The PDK used here is IHP SG13G2 with a modified .lib file: the timing, capacitance and power values were changed, while the .lef, .gds and wire RC files are unchanged. All results below are for the modified .lib, and differ from what the original PDK gives.

**config.mk**
```make
export PLATFORM = ihp-sg13g2
export DESIGN_NAME = phist_ckpt_ctrl_flat
export DESIGN_NICKNAME = d
export VERILOG_FILES = /design/src/rtl/phist_ckpt_ctrl_pkg.sv /design/src/rtl/phist_ckpt_ctrl_if.sv /design/src/rtl/phist_ckpt_ctrl_ram.sv /design/src/rtl/phist_ckpt_ctrl.sv /design/src/flat_wrapper.sv
export SDC_FILE = /design/constraint.sdc
export NUM_CORES = 1
export LEC_CHECK = 0
export ABC_CLOCK_PERIOD_IN_PS = 2000
export BUFFER_PORTS_ARGS = -buffer_cell sg13g2_buf_2
export CORE_ASPECT_RATIO = 0.7
export CORE_MARGIN = 25
export CORE_UTILIZATION = 25
export DETAILED_ROUTE_END_ITERATION = 7
export LIB_FILES = /design/modified/sg13g2_stdcell_typ_1p20V_25C.lib
export PLACE_DENSITY = 0.48
export REMOVE_ABC_BUFFERS = 1
export SLEW_MARGIN = 15
export SYNTH_ARGS = -nofsm -noshare
export SYNTH_HDL_FRONTEND = slang
export SYNTH_SLANG_ARGS = --single-unit
```
**constraint.sdc**
```tcl
create_clock -name clk -period 2 [get_ports clk]
set_clock_uncertainty 0.05 [all_clocks]
set_input_delay 0.3 -clock clk [delete_from_list [all_inputs] [get_ports clk]]
set_output_delay 0.3 -clock clk [all_outputs]
set_load 0.05 [all_outputs]
```
**src/rtl/phist_ckpt_ctrl_pkg.sv**
```systemverilog
// Shared types for the TAGE path-history checkpoint controller.
package tage_pkg;
  localparam int PHIST_LEN_DEFAULT = 16;
  typedef logic [PHIST_LEN_DEFAULT-1:0] phist_t;
  typedef enum logic {IDLE, RECOVER} ckpt_state_e;
endpackage

```
**src/rtl/phist_ckpt_ctrl_if.sv**
```systemverilog
// Fetch / branch-resolve side of the path-history controller.
interface phist_ckpt_ctrl_if #(
  parameter int CKPT_DEPTH = 8
);
  localparam int TAG_W = $clog2(CKPT_DEPTH);

  logic             pred_valid;
  logic [31:0]      pred_pc;
  logic             pred_ready;
  logic [TAG_W-1:0] pred_tag;
  logic             commit_valid;
  logic             flush_valid;
  logic [TAG_W-1:0] flush_tag;
  logic             flush_all;

  modport master (
    output pred_valid, pred_pc, commit_valid, flush_valid, flush_tag, flush_all,
    input  pred_ready, pred_tag
  );
  modport slave (
    input  pred_valid, pred_pc, commit_valid, flush_valid, flush_tag, flush_all,
    output pred_ready, pred_tag
  );
endinterface

```
**src/rtl/phist_ckpt_ctrl_ram.sv**
```systemverilog
// Checkpoint store: one write port (push), two async read ports (head, flush tag).
module phist_ckpt_ram #(
  parameter int  PHIST_LEN  = 16,
  parameter int  CKPT_DEPTH = 8,
  localparam int TAG_W      = $clog2(CKPT_DEPTH)
) (
  input  logic                 clk,
  input  logic                 we,
  input  logic [TAG_W-1:0]     waddr,
  input  logic [PHIST_LEN-1:0] wdata,
  input  logic [TAG_W-1:0]     raddr_head,
  output logic [PHIST_LEN-1:0] rdata_head,
  input  logic [TAG_W-1:0]     raddr_flush,
  output logic [PHIST_LEN-1:0] rdata_flush
);
  logic [CKPT_DEPTH-1:0][PHIST_LEN-1:0] mem;

  // No reset: entries are only read inside the valid [head,tail) window.
  always_ff @(posedge clk)
    if (we) mem[waddr] <= wdata;

  assign rdata_head  = mem[raddr_head];
  assign rdata_flush = mem[raddr_flush];
endmodule

```
**src/rtl/phist_ckpt_ctrl.sv**
```systemverilog
// Speculative/architectural path-history controller with per-branch checkpoints.
// Optional PHIST_CKPT_PERF_EN adds saturating push/flush/full-stall counters.
module phist_ckpt_ctrl
  import tage_pkg::*;
#(
  parameter int  PHIST_LEN  = PHIST_LEN_DEFAULT,
  parameter int  CKPT_DEPTH = 8,
  localparam int TAG_W      = $clog2(CKPT_DEPTH)
) (
  input  logic                 clk,
  input  logic                 rst_n,
  phist_ckpt_ctrl_if.slave     bus,
  output logic [PHIST_LEN-1:0] spec_phist,
  output logic [PHIST_LEN-1:0] arch_phist,
  output logic [TAG_W:0]       ckpt_count,
  output logic                 busy
`ifdef PHIST_CKPT_PERF_EN
  ,
  output logic [31:0]          perf_push,
  output logic [31:0]          perf_flush,
  output logic [31:0]          perf_full_stall
`endif
);
  ckpt_state_e          state, state_nxt;
  logic [TAG_W:0]       head, tail, count, head_nxt, tail_flush;
  logic [TAG_W-1:0]     flush_off;
  logic                 full, ready, push, do_commit, flush_hit, any_flush;
  logic [PHIST_LEN-1:0] push_hist, rd_head, rd_flush, arch_nxt;
  logic                 unused_pc;

  assign unused_pc  = ^{bus.pred_pc[31:3], bus.pred_pc[1:0]};
  assign count      = tail - head;
  assign full       = (count == (TAG_W+1)'(CKPT_DEPTH));
  assign any_flush  = bus.flush_valid | bus.flush_all;
  assign push       = bus.pred_valid & ready;
  assign do_commit  = bus.commit_valid & (count != '0);
  // Offset from head tells whether flush_tag lies in the in-flight window.
  assign flush_off  = bus.flush_tag - head[TAG_W-1:0];
  assign flush_hit  = bus.flush_valid & ({1'b0, flush_off} < count);
  assign tail_flush = head + {1'b0, flush_off} + (TAG_W+1)'(1);
  assign push_hist  = {spec_phist[PHIST_LEN-2:0], bus.pred_pc[2]};
  assign head_nxt   = head + (TAG_W+1)'(do_commit);
  assign arch_nxt   = do_commit ? rd_head : arch_phist;

  assign bus.pred_ready = ready;
  assign bus.pred_tag   = tail[TAG_W-1:0];
  assign ckpt_count     = count;
  assign busy           = (state == RECOVER);

  phist_ckpt_ram #(.PHIST_LEN(PHIST_LEN), .CKPT_DEPTH(CKPT_DEPTH)) u_ram (
    .clk         (clk),
    .we          (push),
    .waddr       (tail[TAG_W-1:0]),
    .wdata       (push_hist),
    .raddr_head  (head[TAG_W-1:0]),
    .rdata_head  (rd_head),
    .raddr_flush (bus.flush_tag),
    .rdata_flush (rd_flush)
  );

  always_ff @(posedge clk or negedge rst_n)
    if (!rst_n) state <= IDLE;
    else        state <= state_nxt;

  always_comb begin
    state_nxt = state;
    ready     = 1'b0;
    case (state)
      IDLE: begin
        ready = ~full & ~any_flush;
        if (any_flush) state_nxt = RECOVER;
      end
      RECOVER: state_nxt = any_flush ? RECOVER : IDLE;
      default: state_nxt = IDLE;
    endcase
  end

  // flush_all restores from the post-commit architectural state.
  always_ff @(posedge clk or negedge rst_n)
    if (!rst_n) begin
      head       <= '0;
      tail       <= '0;
      spec_phist <= '0;
      arch_phist <= '0;
    end else begin
      head       <= head_nxt;
      arch_phist <= arch_nxt;
      if (bus.flush_all) begin
        spec_phist <= arch_nxt;
        tail       <= head_nxt;
      end else if (flush_hit) begin
        spec_phist <= rd_flush;
        tail       <= tail_flush;
      end else if (push) begin
        spec_phist <= push_hist;
        tail       <= tail + (TAG_W+1)'(1);
      end
    end

`ifdef PHIST_CKPT_PERF_EN
  logic [32:0] flush_sum;
  assign flush_sum = {1'b0, perf_flush} + 33'({1'b0, bus.flush_valid} + {1'b0, bus.flush_all});

  always_ff @(posedge clk or negedge rst_n)
    if (!rst_n) begin
      perf_push       <= '0;
      perf_flush      <= '0;
      perf_full_stall <= '0;
    end else begin
      if (push && perf_push != '1) perf_push <= perf_push + 32'd1;
      perf_flush <= flush_sum[32] ? '1 : flush_sum[31:0];
      if (bus.pred_valid && full && perf_full_stall != '1)
        perf_full_stall <= perf_full_stall + 32'd1;
    end
`endif
endmodule

```
**src/flat_wrapper.sv**
```systemverilog
// flat-port wrapper written by rule: the top's interface ports become plain ports
module phist_ckpt_ctrl_flat import tage_pkg::*;
#(
  parameter int  PHIST_LEN  = PHIST_LEN_DEFAULT,
  parameter int  CKPT_DEPTH = 8,
  localparam int TAG_W      = $clog2(CKPT_DEPTH)
)
  (clk, rst_n, spec_phist, arch_phist, ckpt_count, busy, bus_pred_valid, bus_pred_pc, bus_commit_valid, bus_flush_valid, bus_flush_tag, bus_flush_all, bus_pred_ready, bus_pred_tag);
  phist_ckpt_ctrl_if #(.CKPT_DEPTH(CKPT_DEPTH)) bus_i ();
  input  logic clk;
  input  logic rst_n;
  output logic [PHIST_LEN-1:0] spec_phist;
  output logic [PHIST_LEN-1:0] arch_phist;
  output logic [TAG_W:0] ckpt_count;
  output logic busy;
  input wire logic [$bits(bus_i.pred_valid)-1:0] bus_pred_valid;
  input wire logic [$bits(bus_i.pred_pc)-1:0] bus_pred_pc;
  input wire logic [$bits(bus_i.commit_valid)-1:0] bus_commit_valid;
  input wire logic [$bits(bus_i.flush_valid)-1:0] bus_flush_valid;
  input wire logic [$bits(bus_i.flush_tag)-1:0] bus_flush_tag;
  input wire logic [$bits(bus_i.flush_all)-1:0] bus_flush_all;
  output wire logic [$bits(bus_i.pred_ready)-1:0] bus_pred_ready;
  output wire logic [$bits(bus_i.pred_tag)-1:0] bus_pred_tag;
  assign bus_i.pred_valid = bus_pred_valid;
  assign bus_i.pred_pc = bus_pred_pc;
  assign bus_i.commit_valid = bus_commit_valid;
  assign bus_i.flush_valid = bus_flush_valid;
  assign bus_i.flush_tag = bus_flush_tag;
  assign bus_i.flush_all = bus_flush_all;
  assign bus_pred_ready = bus_i.pred_ready;
  assign bus_pred_tag = bus_i.pred_tag;
  phist_ckpt_ctrl #(.PHIST_LEN(PHIST_LEN), .CKPT_DEPTH(CKPT_DEPTH)) u_core (.clk(clk), .rst_n(rst_n), .bus(bus_i), .spec_phist(spec_phist), .arch_phist(arch_phist), .ckpt_count(ckpt_count), .busy(busy));
endmodule
```
**ihp-sg13g2_excerpts/config.mk**
```make
# Excerpt of ihp-sg13g2/config.mk
# The design's config.mk overrides what is set with ?=.
export DONT_USE_CELLS += \
sg13g2_lgcp_1 \
sg13g2_sighold \
sg13g2_slgcp_1 \
sg13g2_dfrbp_2
export CORE_MARGIN ?= 17.5
export PLACE_DENSITY ?= 0.65
export MIN_ROUTING_LAYER    ?= Metal2
export MAX_ROUTING_LAYER    ?= Metal5
```
**ihp-sg13g2_excerpts/tech.lef**
```lef
# Excerpt of ihp-sg13g2/lef/sg13g2_tech.lef
LAYER Metal1
  TYPE ROUTING ;
  DIRECTION HORIZONTAL ;
  PITCH 0.42 ;
  WIDTH 0.16 ;
END Metal1
LAYER Metal2
  TYPE ROUTING ;
  DIRECTION VERTICAL ;
  PITCH 0.48 ;
  WIDTH 0.20 ;
END Metal2
LAYER Metal3
  TYPE ROUTING ;
  DIRECTION HORIZONTAL ;
  PITCH 0.42 ;
  WIDTH 0.20 ;
END Metal3
LAYER Metal4
  TYPE ROUTING ;
  DIRECTION VERTICAL ;
  PITCH 0.48 ;
  WIDTH 0.20 ;
END Metal4
LAYER Metal5
  TYPE ROUTING ;
  DIRECTION HORIZONTAL ;
  PITCH 0.42 ;
  WIDTH 0.20 ;
END Metal5
# Excerpt of ihp-sg13g2/lef/sg13g2_stdcell.lef
SITE CoreSite
  CLASS CORE ;
  SIZE 0.48 BY 3.78 ;
END CoreSite
```
**ihp-sg13g2_excerpts/setRC.tcl**
```tcl
# Excerpt of ihp-sg13g2/setRC.tcl
# kohm/um and pF/um, for estimates until the routed wires are extracted.
set_layer_rc -layer Metal2 -resistance 2.53519E-03 -capacitance 1.69121E-04
set_layer_rc -layer Metal3 -resistance 1.54329E-03 -capacitance 1.82832E-04
set_layer_rc -layer Metal4 -resistance 6.31424E-04 -capacitance 1.66454E-04
set_layer_rc -layer Metal5 -resistance 6.84051E-04 -capacitance 8.57431E-05
set_wire_rc -signal -resistance 2.07259E-03 -capacitance 1.73072E-04
set_wire_rc -clock -resistance 2.48603E-03 -capacitance 1.44812E-04
```
**ihp-sg13g2_excerpts/modified/cells.lib**
```liberty
/* Modified .lib (not the original IHP SG13G2 values) */
/* Excerpt of the modified library that the flow read. It holds, for a selection of cell families,
   the type with the most total area after synthesis of run 1. It also covers part of the worst
   setup path after layout of run 1. Some of that path's arcs have their delay table, with only the
   index points near the path's slews and loads. Of an arc's conditions, only those that set its
   delay on the path are kept. The other tables are samples, cut to their first index points. Other
   cells, attributes and tables are omitted. */
/* /design/modified/sg13g2_stdcell_typ_1p20V_25C.lib (modified) */
library (sg13g2_stdcell_typ_1p20V_25C) {
  delay_model : table_lookup;
  capacitive_load_unit (1,pf);
  leakage_power_unit : "1pW";
  time_unit : "1ns";
  voltage_unit : "1V";
  nom_voltage : 1.2;
  power_lut_template (POWER_7x7ds1) {
    variable_1 : input_transition_time;
    variable_2 : total_output_net_capacitance;
  }
  lu_table_template (TIMING_DELAY_7x7ds1) {
    variable_1 : input_net_transition;
    variable_2 : total_output_net_capacitance;
  }
  power_lut_template (passive_POWER_7x1ds1) {
    variable_1 : input_transition_time;
  }
  cell (sg13g2_a221oi_1) {
    area : 14.5152;
    cell_leakage_power : 91.5565;
    pin (Y) {
      direction : "output";
      function : "!((A1*A2)+(B1*B2)+C1)";
      max_capacitance : 0.3;
    }
    pin (A1) {
      direction : "input";
      capacitance : 0.00305555;
    }
    pin (A2) {
      direction : "input";
      capacitance : 0.00309254;
    }
    pin (B1) {
      direction : "input";
      capacitance : 0.00301227;
    }
    pin (B2) {
      direction : "input";
      capacitance : 0.00311121;
    }
    pin (C1) {
      direction : "input";
      capacitance : 0.00294158;
    }
  }
  cell (sg13g2_a22oi_1) {
    area : 10.8486;
    pin (Y) {
      direction : "output";
      function : "!((A1*A2)+(B1*B2))";
      max_capacitance : 0.3;
      timing () {
        related_pin : "B2";
        timing_sense : negative_unate;
        timing_type : combinational;
        when : "(A1 * !A2)";
        cell_rise (TIMING_DELAY_7x7ds1) {
          index_1 ("0.0186, 0.0966, 0.174");
          index_2 ("0.001, 0.0234");
          values ( \
            "0.0503431, 0.186731", \
            "0.0790198, 0.223153", \
            "0.0972321, 0.25788" \
          );
        }
      }
    }
    pin (A1) {
      direction : "input";
      capacitance : 0.00319672;
    }
    pin (A2) {
      direction : "input";
      capacitance : 0.00318856;
    }
    pin (B1) {
      direction : "input";
      capacitance : 0.00312901;
    }
    pin (B2) {
      direction : "input";
      capacitance : 0.00310585;
    }
  }
  cell (sg13g2_and2_1) {
    area : 9.072;
    cell_leakage_power : 89.4465;
    pin (X) {
      direction : "output";
      function : "(A*B)";
      max_capacitance : 0.3;
      timing () {
        related_pin : "A";
        timing_sense : positive_unate;
        timing_type : combinational;
        cell_rise (TIMING_DELAY_7x7ds1) {
          index_1 ("0.0186, 0.0966");
          index_2 ("0.001, 0.0234");
          values ( \
            "0.108728, 0.221534", \
            "0.161519, 0.275922" \
          );
        }
      }
    }
    pin (A) {
      direction : "input";
      capacitance : 0.0021866;
    }
    pin (B) {
      direction : "input";
      capacitance : 0.00218106;
    }
  }
  cell (sg13g2_buf_1) {
    area : 7.2576;
    cell_leakage_power : 72.8092;
    pin (X) {
      direction : "output";
      function : "A";
      max_capacitance : 0.3;
    }
    pin (A) {
      direction : "input";
      capacitance : 0.00224076;
    }
  }
  cell (sg13g2_buf_8) {
    area : 23.5872;
    pin (X) {
      direction : "output";
      function : "A";
      max_capacitance : 2.4;
      timing () {
        related_pin : "A";
        timing_sense : positive_unate;
        timing_type : combinational;
        cell_fall (TIMING_DELAY_7x7ds1) {
          index_1 ("0.0186, 0.0966");
          index_2 ("0.001, 0.1872");
          values ( \
            "0.0706057, 0.144014", \
            "0.112222, 0.186985" \
          );
        }
      }
    }
    pin (A) {
      direction : "input";
      capacitance : 0.00848012;
    }
  }
  cell (sg13g2_dfrbpq_1) {
    area : 48.9888;
    cell_leakage_power : 219.522;
    pin (Q) {
      direction : "output";
      function : "IQ";
      max_capacitance : 0.3;
    }
    pin (CLK) {
      direction : "input";
      capacitance : 0.00274198;
      internal_power () {
        rise_power (passive_POWER_7x1ds1) {
          index_1 ("0.0186, 0.0966");
          values ( \
            "0.0108259, 0.0104473" \
          );
        }
      }
    }
    pin (D) {
      direction : "input";
      capacitance : 0.00140542;
    }
    pin (RESET_B) {
      direction : "input";
      capacitance : 0.00503579;
    }
    ff (IQ,IQN) {
      clear : "RESET_B'";
      clocked_on : "CLK";
      next_state : "D";
    }
  }
  cell (sg13g2_dfrbpq_2) {
    area : 50.8032;
    pin (Q) {
      direction : "output";
      function : "IQ";
      max_capacitance : 0.6;
      timing () {
        related_pin : "CLK";
        timing_sense : non_unate;
        timing_type : rising_edge;
        cell_fall (TIMING_DELAY_7x7ds1) {
          index_1 ("0.0186, 0.0966");
          index_2 ("0.001, 0.0468");
          values ( \
            "0.276881, 0.380421", \
            "0.339259, 0.442679" \
          );
        }
      }
    }
    pin (CLK) {
      direction : "input";
      capacitance : 0.00275127;
    }
    pin (D) {
      direction : "input";
      capacitance : 0.00140905;
    }
    pin (RESET_B) {
      direction : "input";
      capacitance : 0.00507941;
    }
    ff (IQ,IQN) {
      clear : "RESET_B'";
      clocked_on : "CLK";
      next_state : "D";
    }
  }
  cell (sg13g2_inv_1) {
    area : 5.4432;
    cell_leakage_power : 27.7214;
    pin (Y) {
      direction : "output";
      function : "!(A)";
      max_capacitance : 0.3;
      timing () {
        related_pin : "A";
        timing_sense : negative_unate;
        timing_type : combinational;
        cell_rise (TIMING_DELAY_7x7ds1) {
          index_1 ("0.0186, 0.0966");
          index_2 ("0.001, 0.0234");
          values ( \
            "0.0324922, 0.134137", \
            "0.0629368, 0.201259" \
          );
        }
      }
    }
    pin (A) {
      direction : "input";
      capacitance : 0.00206456;
    }
  }
  cell (sg13g2_mux4_1) {
    area : 38.1024;
    cell_leakage_power : 358.031;
    pin (X) {
      direction : "output";
      function : "(A0*(!S0*!S1))+(A1*(S0*!S1))+(A2*(!S0*S1))+(A3*(S0*S1))";
      max_capacitance : 0.3;
      timing () {
        related_pin : "A0";
        timing_sense : positive_unate;
        timing_type : combinational;
        cell_rise (TIMING_DELAY_7x7ds1) {
          index_1 ("0.0186, 0.0966");
          index_2 ("0.001, 0.0234, 0.039");
          values ( \
            "0.151242, 0.238893, 0.288356", \
            "0.187491, 0.275289, 0.324772" \
          );
        }
      }
      internal_power () {
        related_pin : "S1";
        rise_power (POWER_7x7ds1) {
          index_1 ("0.0186, 0.0966, 0.174");
          index_2 ("0.001, 0.0234, 0.039");
          values ( \
            "0.0116009, 0.0120676, 0.0121389", \
            "0.0120586, 0.0126239, 0.0126611", \
            "0.0124828, 0.0129104, 0.0130228" \
          );
        }
      }
    }
    pin (A0) {
      direction : "input";
      capacitance : 0.00239286;
    }
    pin (A1) {
      direction : "input";
      capacitance : 0.00237338;
    }
    pin (A2) {
      direction : "input";
      capacitance : 0.0023917;
    }
    pin (A3) {
      direction : "input";
      capacitance : 0.00244482;
    }
    pin (S0) {
      direction : "input";
      capacitance : 0.00709395;
    }
    pin (S1) {
      direction : "input";
      capacitance : 0.00431552;
    }
  }
  cell (sg13g2_nand2_1) {
    area : 7.2576;
    cell_leakage_power : 36.5605;
    pin (Y) {
      direction : "output";
      function : "!(A*B)";
      max_capacitance : 0.3;
      timing () {
        related_pin : "A";
        timing_sense : negative_unate;
        timing_type : combinational;
        cell_rise (TIMING_DELAY_7x7ds1) {
          index_1 ("0.0186, 0.0966, 0.174");
          index_2 ("0.001, 0.0234");
          values ( \
            "0.0261257, 0.0998893", \
            "0.0502614, 0.14894", \
            "0.0623062, 0.187804" \
          );
        }
      }
    }
    pin (A) {
      direction : "input";
      capacitance : 0.00300137;
    }
    pin (B) {
      direction : "input";
      capacitance : 0.00309724;
    }
  }
  cell (sg13g2_nor2b_1) {
    area : 9.072;
    cell_leakage_power : 83.3651;
    pin (Y) {
      direction : "output";
      function : "!(A+!B_N)";
      max_capacitance : 0.3;
      timing () {
        related_pin : "A";
        timing_sense : negative_unate;
        timing_type : combinational;
        cell_rise (TIMING_DELAY_7x7ds1) {
          index_1 ("0.0186, 0.0966");
          index_2 ("0.001, 0.0234, 0.039");
          values ( \
            "0.0332027, 0.158003, 0.242761", \
            "0.0547589, 0.191158, 0.276024" \
          );
        }
      }
    }
    pin (A) {
      direction : "input";
      capacitance : 0.00286501;
    }
    pin (B_N) {
      direction : "input";
      capacitance : 0.00222061;
    }
  }
  cell (sg13g2_o21ai_1) {
    area : 9.072;
    cell_leakage_power : 86.1152;
    pin (Y) {
      direction : "output";
      function : "!((A1+A2)*B1)";
      max_capacitance : 0.3;
      timing () {
        related_pin : "A1";
        timing_sense : negative_unate;
        timing_type : combinational;
        cell_fall (TIMING_DELAY_7x7ds1) {
          index_1 ("0.0186, 0.0966, 0.174");
          index_2 ("0.001, 0.0234");
          values ( \
            "0.0463427, 0.141384", \
            "0.0732122, 0.176555", \
            "0.089886, 0.206298" \
          );
        }
      }
      internal_power () {
        related_pin : "B1";
        rise_power (POWER_7x7ds1) {
          index_1 ("0.0186, 0.0966");
          index_2 ("0.001, 0.0234, 0.039");
          values ( \
            "0.0027273, 0.00355435, 0.00354208", \
            "0.00248032, 0.00317425, 0.00323701" \
          );
        }
      }
    }
    pin (A1) {
      direction : "input";
      capacitance : 0.0034727;
    }
    pin (A2) {
      direction : "input";
      capacitance : 0.00344082;
    }
    pin (B1) {
      direction : "input";
      capacitance : 0.00330592;
    }
  }
  cell (sg13g2_or2_1) {
    area : 9.072;
    cell_leakage_power : 50.5538;
    pin (X) {
      direction : "output";
      function : "(A+B)";
      max_capacitance : 0.3;
      timing () {
        related_pin : "A";
        timing_sense : positive_unate;
        timing_type : combinational;
        cell_rise (TIMING_DELAY_7x7ds1) {
          index_1 ("0.0186, 0.0966");
          index_2 ("0.001, 0.0234");
          values ( \
            "0.0896231, 0.194522", \
            "0.148713, 0.254445" \
          );
        }
      }
    }
    pin (A) {
      direction : "input";
      capacitance : 0.00187625;
    }
    pin (B) {
      direction : "input";
      capacitance : 0.00174581;
    }
  }
  cell (sg13g2_tiehi) {
    area : 7.2576;
    cell_leakage_power : 22.0651;
    pin (L_HI) {
      direction : "output";
      function : "1";
    }
  }
  cell (sg13g2_xnor2_1) {
    area : 14.5152;
    cell_leakage_power : 114.913;
    pin (Y) {
      direction : "output";
      function : "!(A^B)";
      max_capacitance : 0.3;
    }
    pin (A) {
      direction : "input";
      capacitance : 0.00556557;
    }
    pin (B) {
      direction : "input";
      capacitance : 0.00503743;
    }
  }
  cell (sg13g2_xor2_1) {
    area : 14.5152;
    pin (X) {
      direction : "output";
      function : "(A^B)";
      max_capacitance : 0.3;
      timing () {
        related_pin : "A";
        timing_sense : positive_unate;
        timing_type : combinational;
        when : "!B";
        cell_fall (TIMING_DELAY_7x7ds1) {
          index_1 ("0.0186, 0.0966");
          index_2 ("0.001, 0.0234, 0.039");
          values ( \
            "0.138498, 0.23572, 0.291674", \
            "0.1842, 0.283024, 0.339256" \
          );
        }
      }
    }
    pin (A) {
      direction : "input";
      capacitance : 0.00568782;
    }
    pin (B) {
      direction : "input";
      capacitance : 0.00508425;
    }
  }
}
```
# results with the modified .lib
Yosys cells after proc, flatten, opt, wreduce, memory -nomap -nowiden
Index checks and enable logic that the tools add are counted.

storage, ports and cells
  register bits = 169
  input port bits = 41
  output and inout port bits = 41
  logic and storage cells = 51

cells by class
  $add $sub $neg = 6
  $lt $le $gt $ge = 5
  equal/unequal tests = 1
  multiplexer cells = 16
  bitwise logic cells = 7
  reduce and logical (&&, ||, !) cells = 3

operators by type and width
  cell                                                                   count
  128-bit bitwise mux                                                    1
  16-bit 2-to-1 mux                                                      7
  16-bit binary-select mux with 3-bit select                             2
  16-bit demux with 3-bit select                                         1
  3-bit by 4-bit < comparator with 1-bit output, second input constant   3
  4-bit 2-to-1 mux                                                       3
  4-bit by 1-bit adder with 4-bit output, second input constant          2
  4-bit by 1-bit adder with 4-bit output                                 1
  4-bit by 3-bit adder with 4-bit output                                 1
  1-bit bitwise AND                                                      4
  4-bit == test, second input constant                                   1
  3-bit by 4-bit < comparator with 1-bit output                          1
  4-bit nonzero test                                                     1
  4-bit subtractor                                                       1
  3-bit by 1-bit >= comparator with 1-bit output, second input constant  1
  3-bit nonzero test                                                     1
  3-bit subtractor                                                       1
  1-bit 2-to-1 mux                                                       2
  1-bit inverter                                                         2
  1-bit logical AND                                                      1
  1-bit OR                                                               1

Logic depth before layout (Yosys ltp)
Gate-level depths: netlist of run 1.

  depth in word-level cells = 9
  depth in mapped cells = 11
  gate-level depth less buffers = 7

Modules after synthesis
A second synthesis of run 1 with hierarchy kept.

unflattened totals
  cell total of the unflattened synthesis = 678
  area, all modules = 16,982.5 um^2

by module, submodules not included
  module           times used  cells each  area each (um^2)
  phist_ckpt_ram   1           419         12,499.4
  phist_ckpt_ctrl  1           259         4,483.1

Worst setup path before layout of run 1
Ideal clock, no wire load.

  kind = reg2reg
  start point = register u_core.tail[1]
  end point = register u_core.u_ram.mem[10] (netlist name)
  arrival = 2,161 ps
  slack = -423 ps
  stages on the path, launching flop included = 10
  path buffers = 3
  clock period less this slack = 2,423 ps
  path through = dfrbpq_1 buf_4 xnor2_1 and4_1 nor3_1 nand2_2 nor4_1 buf_2 buf_4 mux2_1

between the ends
  longest elaborated chain between the ends = 6

RTL lines
  what                            RTL line                   text
  start: declaration              phist_ckpt_ctrl.sv:25      logic [TAG_W:0] head, tail, count, head_nxt, tail_flush;
  start signal: assignment        phist_ckpt_ctrl.sv:90      tail <= head_nxt;
  start signal: assignment        phist_ckpt_ctrl.sv:93      tail <= tail_flush;
  start signal: assignment        phist_ckpt_ctrl.sv:96      tail <= tail + (TAG_W+1)'(1);
  4-bit subtractor                phist_ckpt_ctrl.sv:32      assign count = tail - head;
  4-bit == test                   phist_ckpt_ctrl.sv:33      assign full = (count == (TAG_W+1)'(CKPT_DEPTH));
  1-bit inverter                  phist_ckpt_ctrl.sv:70      ready = ~full & ~any_flush;
  1-bit bitwise AND               phist_ckpt_ctrl.sv:70
  1-bit 2-to-1 mux                phist_ckpt_ctrl.sv:68      case (state)
  net bus_pred_ready              flat_wrapper.sv:22         output wire logic [$bits(bus_i.pred_ready)-1:0] bus_pred_ready;
  1-bit bitwise AND               phist_ckpt_ctrl.sv:35      assign push = bus.pred_valid & ready;
  end signal: indexed assignment  phist_ckpt_ctrl_ram.sv:20  if (we) mem[waddr] <= wdata;
  end: declaration                phist_ckpt_ctrl_ram.sv:16  logic [CKPT_DEPTH-1:0][PHIST_LEN-1:0] mem;

The timed path passes the listed nets, and every way through them passes these cells.
A chain may end at the register's enable or synchronous reset.

Worst setup path after layout of run 1
  start point = register u_core.head[2]
  end point = register u_core.spec_phist[11]

between the ends
  longest elaborated chain between the ends = 7

RTL lines
  what                                 RTL line               text
  start: declaration                   phist_ckpt_ctrl.sv:25
  start signal: assignment             phist_ckpt_ctrl.sv:86  head <= head_nxt;
  4-bit subtractor                     phist_ckpt_ctrl.sv:32
  4-bit == test                        phist_ckpt_ctrl.sv:33
  1-bit inverter                       phist_ckpt_ctrl.sv:70
  1-bit bitwise AND                    phist_ckpt_ctrl.sv:70
  1-bit 2-to-1 mux                     phist_ckpt_ctrl.sv:68
  1-bit bitwise AND                    phist_ckpt_ctrl.sv:35
  3-bit nonzero test (no source line)  -
  end signal: assignment               phist_ckpt_ctrl.sv:89  spec_phist <= arch_nxt;
  end signal: assignment               phist_ckpt_ctrl.sv:92  spec_phist <= rd_flush;
  end signal: assignment               phist_ckpt_ctrl.sv:95  spec_phist <= push_hist;
  end: declaration                     phist_ckpt_ctrl.sv:13  output logic [PHIST_LEN-1:0] spec_phist,

Parallel ways exist; a longest one is shown, timed or not. The select of a mux whose other input is x is not followed.

The excerpt's cells in the synthesized netlist of run 1
cells by type
  library cell      count  total area (um^2)
  dfrbpq_1          169    8,279.1
  mux4_1            64     2,438.6
  o21ai_1           103    934.4
  nand2_1           81     587.9
  buf_1             48     348.4
  a221oi_1          21     304.8
  xnor2_1           13     188.7
  and2_1            17     154.2
  inv_1             26     141.5
  nor2b_1           8      72.6
  buf_8             3      70.8
  xor2_1            4      58.1
  or2_1             5      45.4
  a22oi_1           4      43.4
  tiehi             1      7.3
  other types (18)  180    2,591.0
  total             747    16,265.9

Worst setup path after layout of run 1, arc by arc
With extracted wires. A load is pins plus wire; the timer also models wire resistance, so a delay can differ from the table's value at that load.

launch
  kind = reg2reg
  clock arrival at the launching flip-flop = 0.3361 ns

arcs
  library cell  pins      edge in and out  input wire delay (ns)  input transition (ns)  load (pF)  cell delay (ns)  output arrival (ns)
  dfrbpq_2      CLK -> Q  rise -> fall     0.0000                 0.0263                 0.0130     0.3101           0.6462
  xnor2_1       B -> Y    fall -> fall     0.0001                 0.0550                 0.0032     0.1518           0.7981
  buf_2         A -> X    fall -> fall     0.0000                 0.0674                 0.0149     0.1148           0.9130
  buf_1         A -> X    fall -> fall     0.0002                 0.0403                 0.0092     0.0920           1.0051
  xor2_1        A -> X    fall -> fall     0.0001                 0.0423                 0.0053     0.1710           1.1763
  buf_2         A -> X    fall -> fall     0.0000                 0.0974                 0.0185     0.1361           1.3124
  a22oi_1       B2 -> Y   fall -> rise     0.0002                 0.0470                 0.0080     0.1039           1.4166
  buf_1         A -> X    rise -> rise     0.0000                 0.1176                 0.0043     0.1102           1.5268
  o21ai_1       A1 -> Y   rise -> fall     0.0000                 0.0345                 0.0095     0.0885           1.6154
  buf_8         A -> X    fall -> fall     0.0001                 0.0743                 0.0706     0.1270           1.7424
  buf_2         A -> X    fall -> fall     0.0028                 0.0476                 0.0168     0.1074           1.8526
  a221oi_1      B2 -> Y   fall -> rise     0.0002                 0.0429                 0.0134     0.2336           2.0864

end of the path
  arrival = 2.0866 ns
  data required time = 1.9757 ns
  slack = -0.1110 ns

# results with the modified .lib
==> flow_summary.json, run 1 <==
{
  "hold_ws_ps": 186,
  "grt_util_metal3": 0.103,
  "boundaryPins": 82,
  "arrival_ps": 2090,
  "p_per_area_nw_per_um2": 794,
  "dieArea_um2": 93500,
  "fp.coreArea_um2": 64400,
  "instances_no_fill": 1118,
  "cp.required_ps": 1980,
  "die_w_um": 355,
  "root_buffer": "buf_16",
  "drv_fanout": 1,
  "clockBufferDepth": 3,
  "yosysWarnings": 1,
  "setup_slack_ps": -111,
  "setup_viol": 113,
  "hp-class": "input pin to asynchronous set/reset pin",
  "cts_tree": "built",
  "drive_gt1_frac": 0.238,
  "synth_compound_area_frac": 0.0863,
  "clkTransAtPathRegs_ps": 30,
  "ir_worst_vdd_v": 0.0129,
  "grtUsageTotal": 0.0550,
  "routabilityCongestion": 0.474,
  "drt-initial-drc-count": 281,
  "grt_pass1_wl_um": 56900,
  "grt.overflow.total": 0,
  "synthSimpleGateAreaFrac": 0.0819,
  "synth_area_um2": 16300,
  "row_count": 56,
  "fillers": 4016,
  "gr-max-usage-layer": "Metal2",
  "grtUsagemetal2": 0.118,
  "ant_nets": 0,
  "num_tap_cells": 0,
  "synth.area.mux_share": 0.254,
  "cts_sinks": 169,
  "violations": "fanout limit, setup timing",
  "grt_pass1_vias": 7262,
  "viasPerCell": 6.02,
  "fp.dieH_um": 263,
  "syn_avg_cell_area_um2": 21.8,
  "post-route-min-period_ps": 2110,
  "synth_cells": 747,
  "initial_core_util": 0.253,
  "cp-start-kind": "flop",
  "tightestPinTransition_ps": 398,
  "relSlewSlack": 0.841,
  "rsz0062_at_grt": "yes",
  "hold_viol": 0,
  "wl_per_cell_um": 35.3,
  "vias": 6725,
  "maxCapViolations": 0,
  "synth_comb_area_leader": "multiplexers",
  "synth.most_common_cell": "dfrbpq_1",
  "htree_num_levels": 5,
  "synth_ff_type": "dfrbpq_1",
  "synth_seq_cells": 169,
  "synth_top_cell_by_area": "dfrbpq_1",
  "dp_cells": 1012,
  "hpwl_um": 29100,
  "metal4_usage": 0,
  "io_buffers": 50,
  "timing.final.crit_share": 1.06,
  "grt_max_degree": 17,
  "finalMaxSlewViolations": 0,
  "ys_seq_area_frac": 0.509,
  "antenna_found_initial": 0,
  "cts-buffers-inserted": 49,
  "totalWireLength_um": 39500,
  "first_pass_iters": 4,
  "drc": 0,
  "cp_max_fo": 6,
  "crit_path_end_kind": "flop",
  "yosysTopAreaCellShare": 0.509,
  "synth_area_leaders": "dfrbpq_1, mux4_1, mux2_1, o21ai_1, nand2_1",
  "fmax_ghz": 0.474,
  "p_leak_nw": 1140,
  "tns_ps": -4570,
  "holdBufCountCts": 0,
  "diodes": 0,
  "clk_latency_ps": 340,
  "yosysUniqueCellTypes": 33,
  "path_class": "flop to flop",
  "synth-xor-area-share": 0.0152,
  "syn_to_final_growth_pct": 39.0,
  "nets": 1152,
  "synthTopCellsByCount": "dfrbpq_1, o21ai_1, mux2_1",
  "status": "finished with violations"
}
[flip-flops by register name (all words and copies together) (netlist names)]
signal,count
u_core.u_ram.mem,128
u_core.arch_phist,16
u_core.spec_phist,16
u_core.head,4
u_core.tail,4
u_core.busy,1
[repair_timing]
item | CTS | global route
setup endpoints to repair | 150 | 153
resized for setup | 48 | 96
pin swaps | 13 | 18
setup buffers | 26 | 27
endpoints found under the hold margin | 0 | 0
[report_power, final]
group          total, W  switching (W)  internal (W)
combinational   0.00605        0.00247       0.00358
sequential      0.00602       0.000434       0.00559
clock           0.00587        0.00137       0.00450
total            0.0179        0.00427        0.0137
[layout make-up]
type / count / area [um2] / share of cell area
clock buffer: 58 / 2300 / 0.102
multi-input combinational: 473 / 7290 / 0.322
sequential: 169 / 8290 / 0.367
tie: 128 / 929 / 0.0411
timing repair buffer: 264 / 3650 / 0.162
inverter: 26 / 145 / 0.00642
[critical path, stage by stage (launching register included)]
cell      delay, ps
dfrbpq_2        310
xnor2_1         150
buf_2           110
buf_1            90
xor2_1          170
buf_2           140
a22oi_1         100
buf_1           110
o21ai_1          90
buf_8           130
buf_2           110
a221oi_1        230
[layout by cell type (no fill, tap or decap), drive strengths merged]
master  count
a21o        1
a21oi      12
a221oi     21
a22oi       4
and2       17
and3        1
and4        1
buf       322
dfrbpq    169
inv        26
mux2       93
mux4       64
nand2      82
nand2b     14
nand3       7
nand3b      1
nand4       6
nor2        4
nor2b       9
nor3        5
nor4        5
o21ai     103
or2         5
or3         1
tiehi     128
xnor2      13
xor2        4
[worst paths after layout]
path	startpoint	slack, ps	depth (start not counted)	end
worst max-delay path	u_core.head[2]$_DFF_PN0_	-110	11	u_core.spec_phist[11]$_DFFE_PN0P_
worst min-delay path	rst_n	190	1	u_core.spec_phist[15]$_DFFE_PN0P_
worst max register to register	u_core.head[2]$_DFF_PN0_	-110	11	u_core.spec_phist[11]$_DFFE_PN0P_
worst min register to register	u_core.u_ram.mem[104]$_DFFE_PP_	400	2	u_core.u_ram.mem[104]$_DFFE_PP_
max in group asynchronous	rst_n	1050	3	u_core.spec_phist[10]$_DFFE_PN0P_
min in group clk	bus_pred_pc[2]	200	2	u_core.u_ram.mem[48]$_DFFE_PP_
[stage by stage]
stage / instance area [um2] / util / total power, W / worst slack [ps]
2_1_floorplan: 16500 / - / 0.00991 / -2840
3_3_place_gp: 18700 / 0.291 / 0.0115 / -369
3_5_place_dp: 18700 / 0.291 / 0.0115 / -421
4_1_cts: 21600 / 0.335 / 0.0177 / -77.2
5_1_grt: 22600 / 0.351 / 0.0186 / -246
6_report: 22600 / 0.351 / 0.0179 / -111
[metal layers]
layer / share of wire / routed length, um / vias to the layer above
Metal3: 0.50 / 19800 / 55
Metal2: 0.49 / 19300 / 3138
Metal1: - / - / 3532
Metal4: 0.0091 / 358 / 0
Metal5: 0 / 0 / -
[cell families (layout without fill, tap and decap cells)]
| kind of cell | after synthesis | in the layout |
|---|---|---|
| AO/OA/AOI/OAI | 141 | 141 |
| multiplexers | 157 | 157 |
| AND/OR/NAND/NOR | 158 | 158 |
| other | 1 | 128 |
| flip-flops | 169 | 169 |
| XOR/XNOR | 17 | 17 |
| buffers and inverters | 104 | 348 |
Note: power is estimated with default switching activity, not from simulation.
==> inputs of run 2 (changes only) <==
- BUFFER_PORTS_ARGS: -buffer_cell sg13g2_buf_2 -> -buffer_cell sg13g2_buf_1
# results with the modified .lib
==> run 2 against run 1 <==
The run still ends with fanout limit, setup timing unresolved; hold slack improved by 36 ps; sequential share of layout area increased by 0.85 points; die area unchanged; setup slack improved by 20 ps; total power decreased by 0.51%; register-to-register slack improved by 20 ps; largest cell class unchanged.
==> flow_summary.json, run 2 (synthesis results as in run 1) <==
{
  "crit_path_end_kind": "flop",
  "htree_num_levels": 5,
  "setup_viol": 106,
  "wl_per_cell_um": 34.5,
  "first_pass_iters": 4,
  "die_w_um": 355,
  "clkTransAtPathRegs_ps": 20,
  "nets": 1153,
  "tightestPinTransition_ps": 309,
  "multi_input_area_um2": 7240,
  "layout_common_cells": "dfrbpq_1, buf_1, tiehi",
  "cts-buffers-inserted": 49,
  "dp_cells": 1019,
  "largest_reg_flops": 128,
  "grt_pass1_wl_um": 56800,
  "hp-class": "input pin to flop",
  "cp_max_fo": 8,
  "row_count": 56,
  "arrival_ps": 2160,
  "boundaryPins": 82,
  "grt_max_degree": 17,
  "cp-start-kind": "flop",
  "slowest_delay_ps": 340,
  "syn_to_final_growth_pct": 35.8,
  "status": "finished with violations",
  "num_tap_cells": 0,
  "ant_nets": 0,
  "io_buffers": 50,
  "relSlewSlack": 0.877,
  "clk_latency_ps": 340,
  "path_class": "flop to flop",
  "diodes": 0,
  "drt-initial-drc-count": 232,
  "viasPerCell": 5.93,
  "regMostFlops": "u_core.u_ram.mem",
  "grt_pass1_vias": 7242,
  "post-route-min-period_ps": 2090,
  "drv_fanout": 1,
  "clockBufferDepth": 3,
  "drive_gt1_frac": 0.180,
  "p_per_area_nw_per_um2": 808,
  "grtUsageTotal": 0.0548,
  "drc": 0,
  "instances_no_fill": 1119,
  "grt.overflow.total": 0,
  "fillers": 4041,
  "violations": "fanout limit, setup timing",
  "maxCapViolations": 0,
  "routabilityCongestion": 0.471,
  "cts_tree": "built",
  "finalMaxSlewViolations": 0,
  "p_leak_nw": 1140,
  "dieArea_um2": 93500,
  "fp.coreArea_um2": 64400,
  "totalWireLength_um": 38600,
  "ir_worst_vdd_v": 0.00891,
  "initial_core_util": 0.253,
  "crit_slowest_cell": "dfrbpq_2",
  "cp.required_ps": 2060,
  "hpwl_um": 28900,
  "fin_util": 0.343,
  "rsz0062_at_grt": "yes",
  "vias": 6634,
  "layout_commonest_cell": "dfrbpq_1",
  "fmax_ghz": 0.478,
  "seqCellArea_um2": 8290,
  "root_buffer": "buf_16",
  "timing.final.crit_share": 1.05,
  "setup_slack_ps": -90.6,
  "cts_sinks": 169,
  "largestRegisters": "u_core.u_ram.mem: 128 flops, u_core.arch_phist: 16 flops, u_core.spec_phist: 16 flops",
  "cp_common_cell": "o21ai_1",
  "fp.dieH_um": 263,
  "hold_viol": 0,
  "path_cells": "buf_8 > buf_2 > nand2b_1 > a21oi_2 > xnor2_1 > a22oi_1 > buf_1 > o21ai_1 > buf_4 > a221oi_1 > o21ai_1",
  "antenna_found_initial": 0
}
## run 2: cell count changes in the layout (fill, tap and decap cells not counted), sizes merged
cell  change
buf       +1
## run 2: what timing repair did
action,in CTS,in global routing
gates resized for setup,52,62
endpoints found under the setup margin,145,158
setup buffers,25,27
pin swaps,19,22
hold buffers,0,0
## run 2: worst paths after layout
kind                       slack, ps                          endpoint                           start  cells past startpoint
setup / recovery                 -90  u_core.spec_phist[6]$_DFFE_PN0P_        u_core.head[0]$_DFF_PN0_                     11
setup reg to reg                 -90  u_core.spec_phist[6]$_DFFE_PN0P_        u_core.head[0]$_DFF_PN0_                     11
max in group asynchronous       1020        u_core.tail[1]$_DFFE_PN0P_                           rst_n                      3
hold / removal                   220     u_core.u_ram.mem[0]$_DFFE_PP_                  bus_pred_pc[2]                      2
hold reg to reg                  400    u_core.u_ram.mem[71]$_DFFE_PP_  u_core.u_ram.mem[71]$_DFFE_PP_                      2
min in group asynchronous        470  u_core.spec_phist[5]$_DFFE_PN0P_                           rst_n                      1
## run 2: routing by layer
layer	routed length, um	vias up	GRT usage
Metal1	-	3535	-
Metal2	18500	3045	0.119
Metal3	19600	54	0.101
Metal4	463	0	0
Metal5	0	-	0
## run 2: through the flow
step	cell area, um2	worst slack (ps)	hold slack, ps	power [W]	TNS, ps
after global routing	22100	-258	210	0.0185	-25530
after floorplan	16500	-2840	357	0.00991	-427240
final	22100	-90.6	222	0.0179	-3650
after detailed placement	18700	-278	395	0.0114	-18170
after global placement	18700	-217	387	0.0114	-12910
after CTS	21500	-70.7	172	0.0177	-1990
## run 2: layout make-up
| type | count | share of cell area |
|---|---|---|
| Sequential cell | 169 | 0.375 |
| Multi-Input combinational cell | 473 | 0.328 |
| Timing Repair Buffer | 265 | 0.144 |
| Clock buffer | 58 | 0.104 |
| Tie cell | 128 | 0.0420 |
| Inverter | 26 | 0.00649 |
## run 2: critical path: cells and delay by family (launching register included)
family          cells  cell delay (ps)
compound gates      5              600
flops               1              340
simple gates        1              110
buf+inv             4              540
xor+xnor            1              210
## run 2: report_power, final
part / switching, W / internal, W
combinational: 0.00246 / 0.00354
clock: 0.00135 / 0.00450
sequential: 0.000412 / 0.00559
==> inputs of run 3 (changes only) <==
- ABC_AREA: not set -> 1
- PLACE_DENSITY: 0.48 -> 0.47
# results with the modified .lib
==> run 3 against run 2 <==
The run still ends with fanout limit, setup timing unresolved; area after synthesis is 10% higher; utilization up 2.6 points; critical endpoint is now u_core.u_ram.mem[29]$_DFFE_PP_; largest power group is now combinational cells; critical path type unchanged; synthesized cell count is 69% higher; die area grew 8.6%.
==> flow_summary.json, run 3 <==
{
  "status": "finished with violations",
  "violations": "fanout limit, setup timing",
  "layout_common_cells": "a21oi_1, buf_1, dfrbpq_1",
  "reg2reg_to": "u_core.u_ram.mem[29]$_DFFE_PP_",
  "power.share.sequential": 0.346,
  "yosysWarnings": 1,
  "fp.coreArea_um2": 70100,
  "fp.dieH_um": 274,
  "routabilityCongestion": 0.461,
  "die_w_um": 370,
  "largest_reg_flops": 128,
  "nets": 1732,
  "cp_max_fo": 8,
  "antenna_found_initial": 0,
  "wl_metal2_um": 24800,
  "holdBufCountCts": 0,
  "rr_startpoint": "u_core.head[1]$_DFF_PN0_",
  "drt-initial-drc-count": 500,
  "post-route-min-period_ps": 2090,
  "routed-wl-metal3_um": 25000,
  "wl_per_cell_um": 30.0,
  "worstHoldPathCells": 3,
  "layout_commonest_cell": "a21oi_1",
  "grt.overflow.total": 0,
  "synth_area_leaders": "dfrbpq_1, a21oi_1, nor2_1, nand2_1, o21ai_1",
  "finalMaxSlewViolations": 0,
  "fmax_ghz": 0.479,
  "cts_sinks": 169,
  "hold_start": "bus_pred_pc[2]",
  "fin_util": 0.369,
  "p_sw_frac": 0.310,
  "synth_cells": 1259,
  "cp-start-kind": "flop",
  "clkTransAtPathRegs_ps": 20,
  "tightestPinTransition_ps": 470,
  "hp-class": "input pin to flop",
  "drc": 0,
  "grt_max_degree": 17,
  "syn_to_final_growth_pct": 44.2,
  "instances_no_fill": 1698,
  "clk_latency_ps": 350,
  "relSlewSlack": 0.812,
  "cp.required_ps": 2080,
  "synthTopCellsByCount": "a21oi_1, nor2_1, dfrbpq_1",
  "viasPerCell": 5.72,
  "synth_seq_cells": 169,
  "cts-buffers-inserted": 49,
  "io_buffers": 50,
  "vias": 9720,
  "totalWireLength_um": 50900,
  "synth.most_common_cell": "a21oi_1",
  "root_buffer": "buf_16",
  "first_pass_iters": 5,
  "p_int_w": 0.0139,
  "initial_core_util": 0.256,
  "ant_nets": 0,
  "drv_fanout": 1,
  "setup_viol": 65,
  "row_count": 58,
  "hold_viol": 0,
  "setup_slack_ps": -89.5,
  "grtUsageTotal": 0.0642,
  "comb_power_share": 0.363,
  "regMostFlops": "u_core.u_ram.mem",
  "num_tap_cells": 0,
  "diodes": 0,
  "clockBufferDepth": 3,
  "p_per_area_nw_per_um2": 780,
  "yosysUniqueCellTypes": 35,
  "synth_ff_type": "dfrbpq_1",
  "dieArea_um2": 102000,
  "syn_avg_cell_area_um2": 14.3,
  "p_clk_frac": 0.291,
  "ir_worst_vdd_v": 0.0134,
  "timing.final.crit_share": 1.04,
  "ys_seq_area_frac": 0.461,
  "yosysTopAreaCellShare": 0.461,
  "synth_top_cell_by_area": "dfrbpq_1",
  "drive_gt1_frac": 0.274,
  "grt_pass1_vias": 9974,
  "path_class": "flop to flop",
  "dp_cells": 1600,
  "p_leak_nw": 1210,
  "grt_pass1_wl_um": 73900,
  "hpwl_um": 39300,
  "largestRegisters": "u_core.u_ram.mem: 128 flops, u_core.arch_phist: 16 flops, u_core.spec_phist: 16 flops",
  "boundaryPins": 82,
  "synth_area_um2": 17900,
  "maxCapViolations": 0,
  "rsz0062_at_grt": "yes",
  "r2r_slack_ps": -90,
  "cts_tree": "built",
  "p_switching_w": 0.00626,
  "htree_num_levels": 5,
  "r2r_cells": 18,
  "hold_end": "u_core.u_ram.mem[80]$_DFFE_PP_",
  "metal4WireLength_um": 1060,
  "arrival_ps": 2170,
  "crit_path_end_kind": "flop"
}
==> run 3: timing repair <==
| action | in CTS | in global routing |
|---|---|---|
| setup buffers | 18 | 29 |
| pin swaps | 5 | 10 |
| hold endpoints to repair | 0 | 0 |
| resized for setup | 114 | 180 |
| endpoints found under the setup margin | 145 | 154 |
==> run 3: worst max-delay path, stage by stage, from the launching register on <==
cell,delay (ps)
dfrbpq_2,330
buf_8,110
nor2_2,80
inv_2,60
o21ai_1,80
nor2_2,70
nor3_2,80
nor2_2,70
inv_4,50
nor2b_2,40
nor3_2,110
buf_2,140
nand2_2,90
nor3_2,100
buf_8,150
buf_16,100
buf_16,90
nor2_2,30
a21oi_2,60
==> run 3: per-layer routing <==
layer	share of wire	vias up	global-route usage
Metal1	-	5112	-
Metal2	0.49	4413	0.139
Metal3	0.49	193	0.119
Metal4	0.021	2	0
Metal5	0.000079	-	0
==> run 3: stage by stage <==
step	setup WS (ps)	hold slack [ps]	TNS [ps]	instance area [um2]	power [W]
after floorplan	-2140	359	-295640	17700	0.0106
after global placement	-175	376	-9590	21200	0.0136
after detailed placement	-204	377	-12730	21200	0.0136
after CTS	-44.6	99.5	-731	24500	0.0199
after global routing	-202	102	-15390	25900	0.0212
final	-89.5	139	-1750	25900	0.0202
==> run 3: worst max path at each step <==
stage / from / to / slack [ps] / cells after the start
2_1_floorplan: u_core.head[0]$_DFF_PN0_ / u_core.u_ram.mem[84]$_DFFE_PP_ / -2140 / 9
3_3_place_gp: u_core.head[0]$_DFF_PN0_ / u_core.spec_phist[13]$_DFFE_PN0P_ / -180 / 15
3_5_place_dp: u_core.head[0]$_DFF_PN0_ / u_core.u_ram.mem[76]$_DFFE_PP_ / -200 / 16
4_1_cts: u_core.tail[1]$_DFFE_PN0P_ / u_core.u_ram.mem[20]$_DFFE_PP_ / -40 / 17
5_1_grt: u_core.tail[1]$_DFFE_PN0P_ / u_core.tail[3]$_DFFE_PN0P_ / -200 / 19
6_report: u_core.head[1]$_DFF_PN0_ / u_core.u_ram.mem[29]$_DFFE_PP_ / -90 / 18
==> run 3: kinds of logic (layout without fill, tap and decap cells) <==
family | count (synthesis) | after routing | share of synthesized area
flip-flops | 169 | 169 | 0.461
buffers and inverters | 184 | 496 | 0.0931
other | 1 | 128 | 0.000404
AND/OR/NAND/NOR | 483 | 483 | 0.215
XOR/XNOR | 4 | 4 | 0.00324
AO/OA/AOI/OAI | 418 | 418 | 0.227
==> run 3: area by class of cell <==
cell class	instances	area (um2)
fillers	4506	44200
inverters	83	566
repair buffers	355	5010
clock buffers	58	2300
flip-flops and latches	169	8290
tie cells	128	929
multi-input cells	905	8790
==> run 3: power by group through the flow <==
stage                     clock, W  combinational, W  sequential [W]
after floorplan                  0           0.00320         0.00741
after global placement           0           0.00662         0.00694
after detailed placement         0           0.00667         0.00696
after CTS                  0.00591           0.00701         0.00696
after global routing       0.00608           0.00801         0.00713
final                      0.00588           0.00732         0.00699
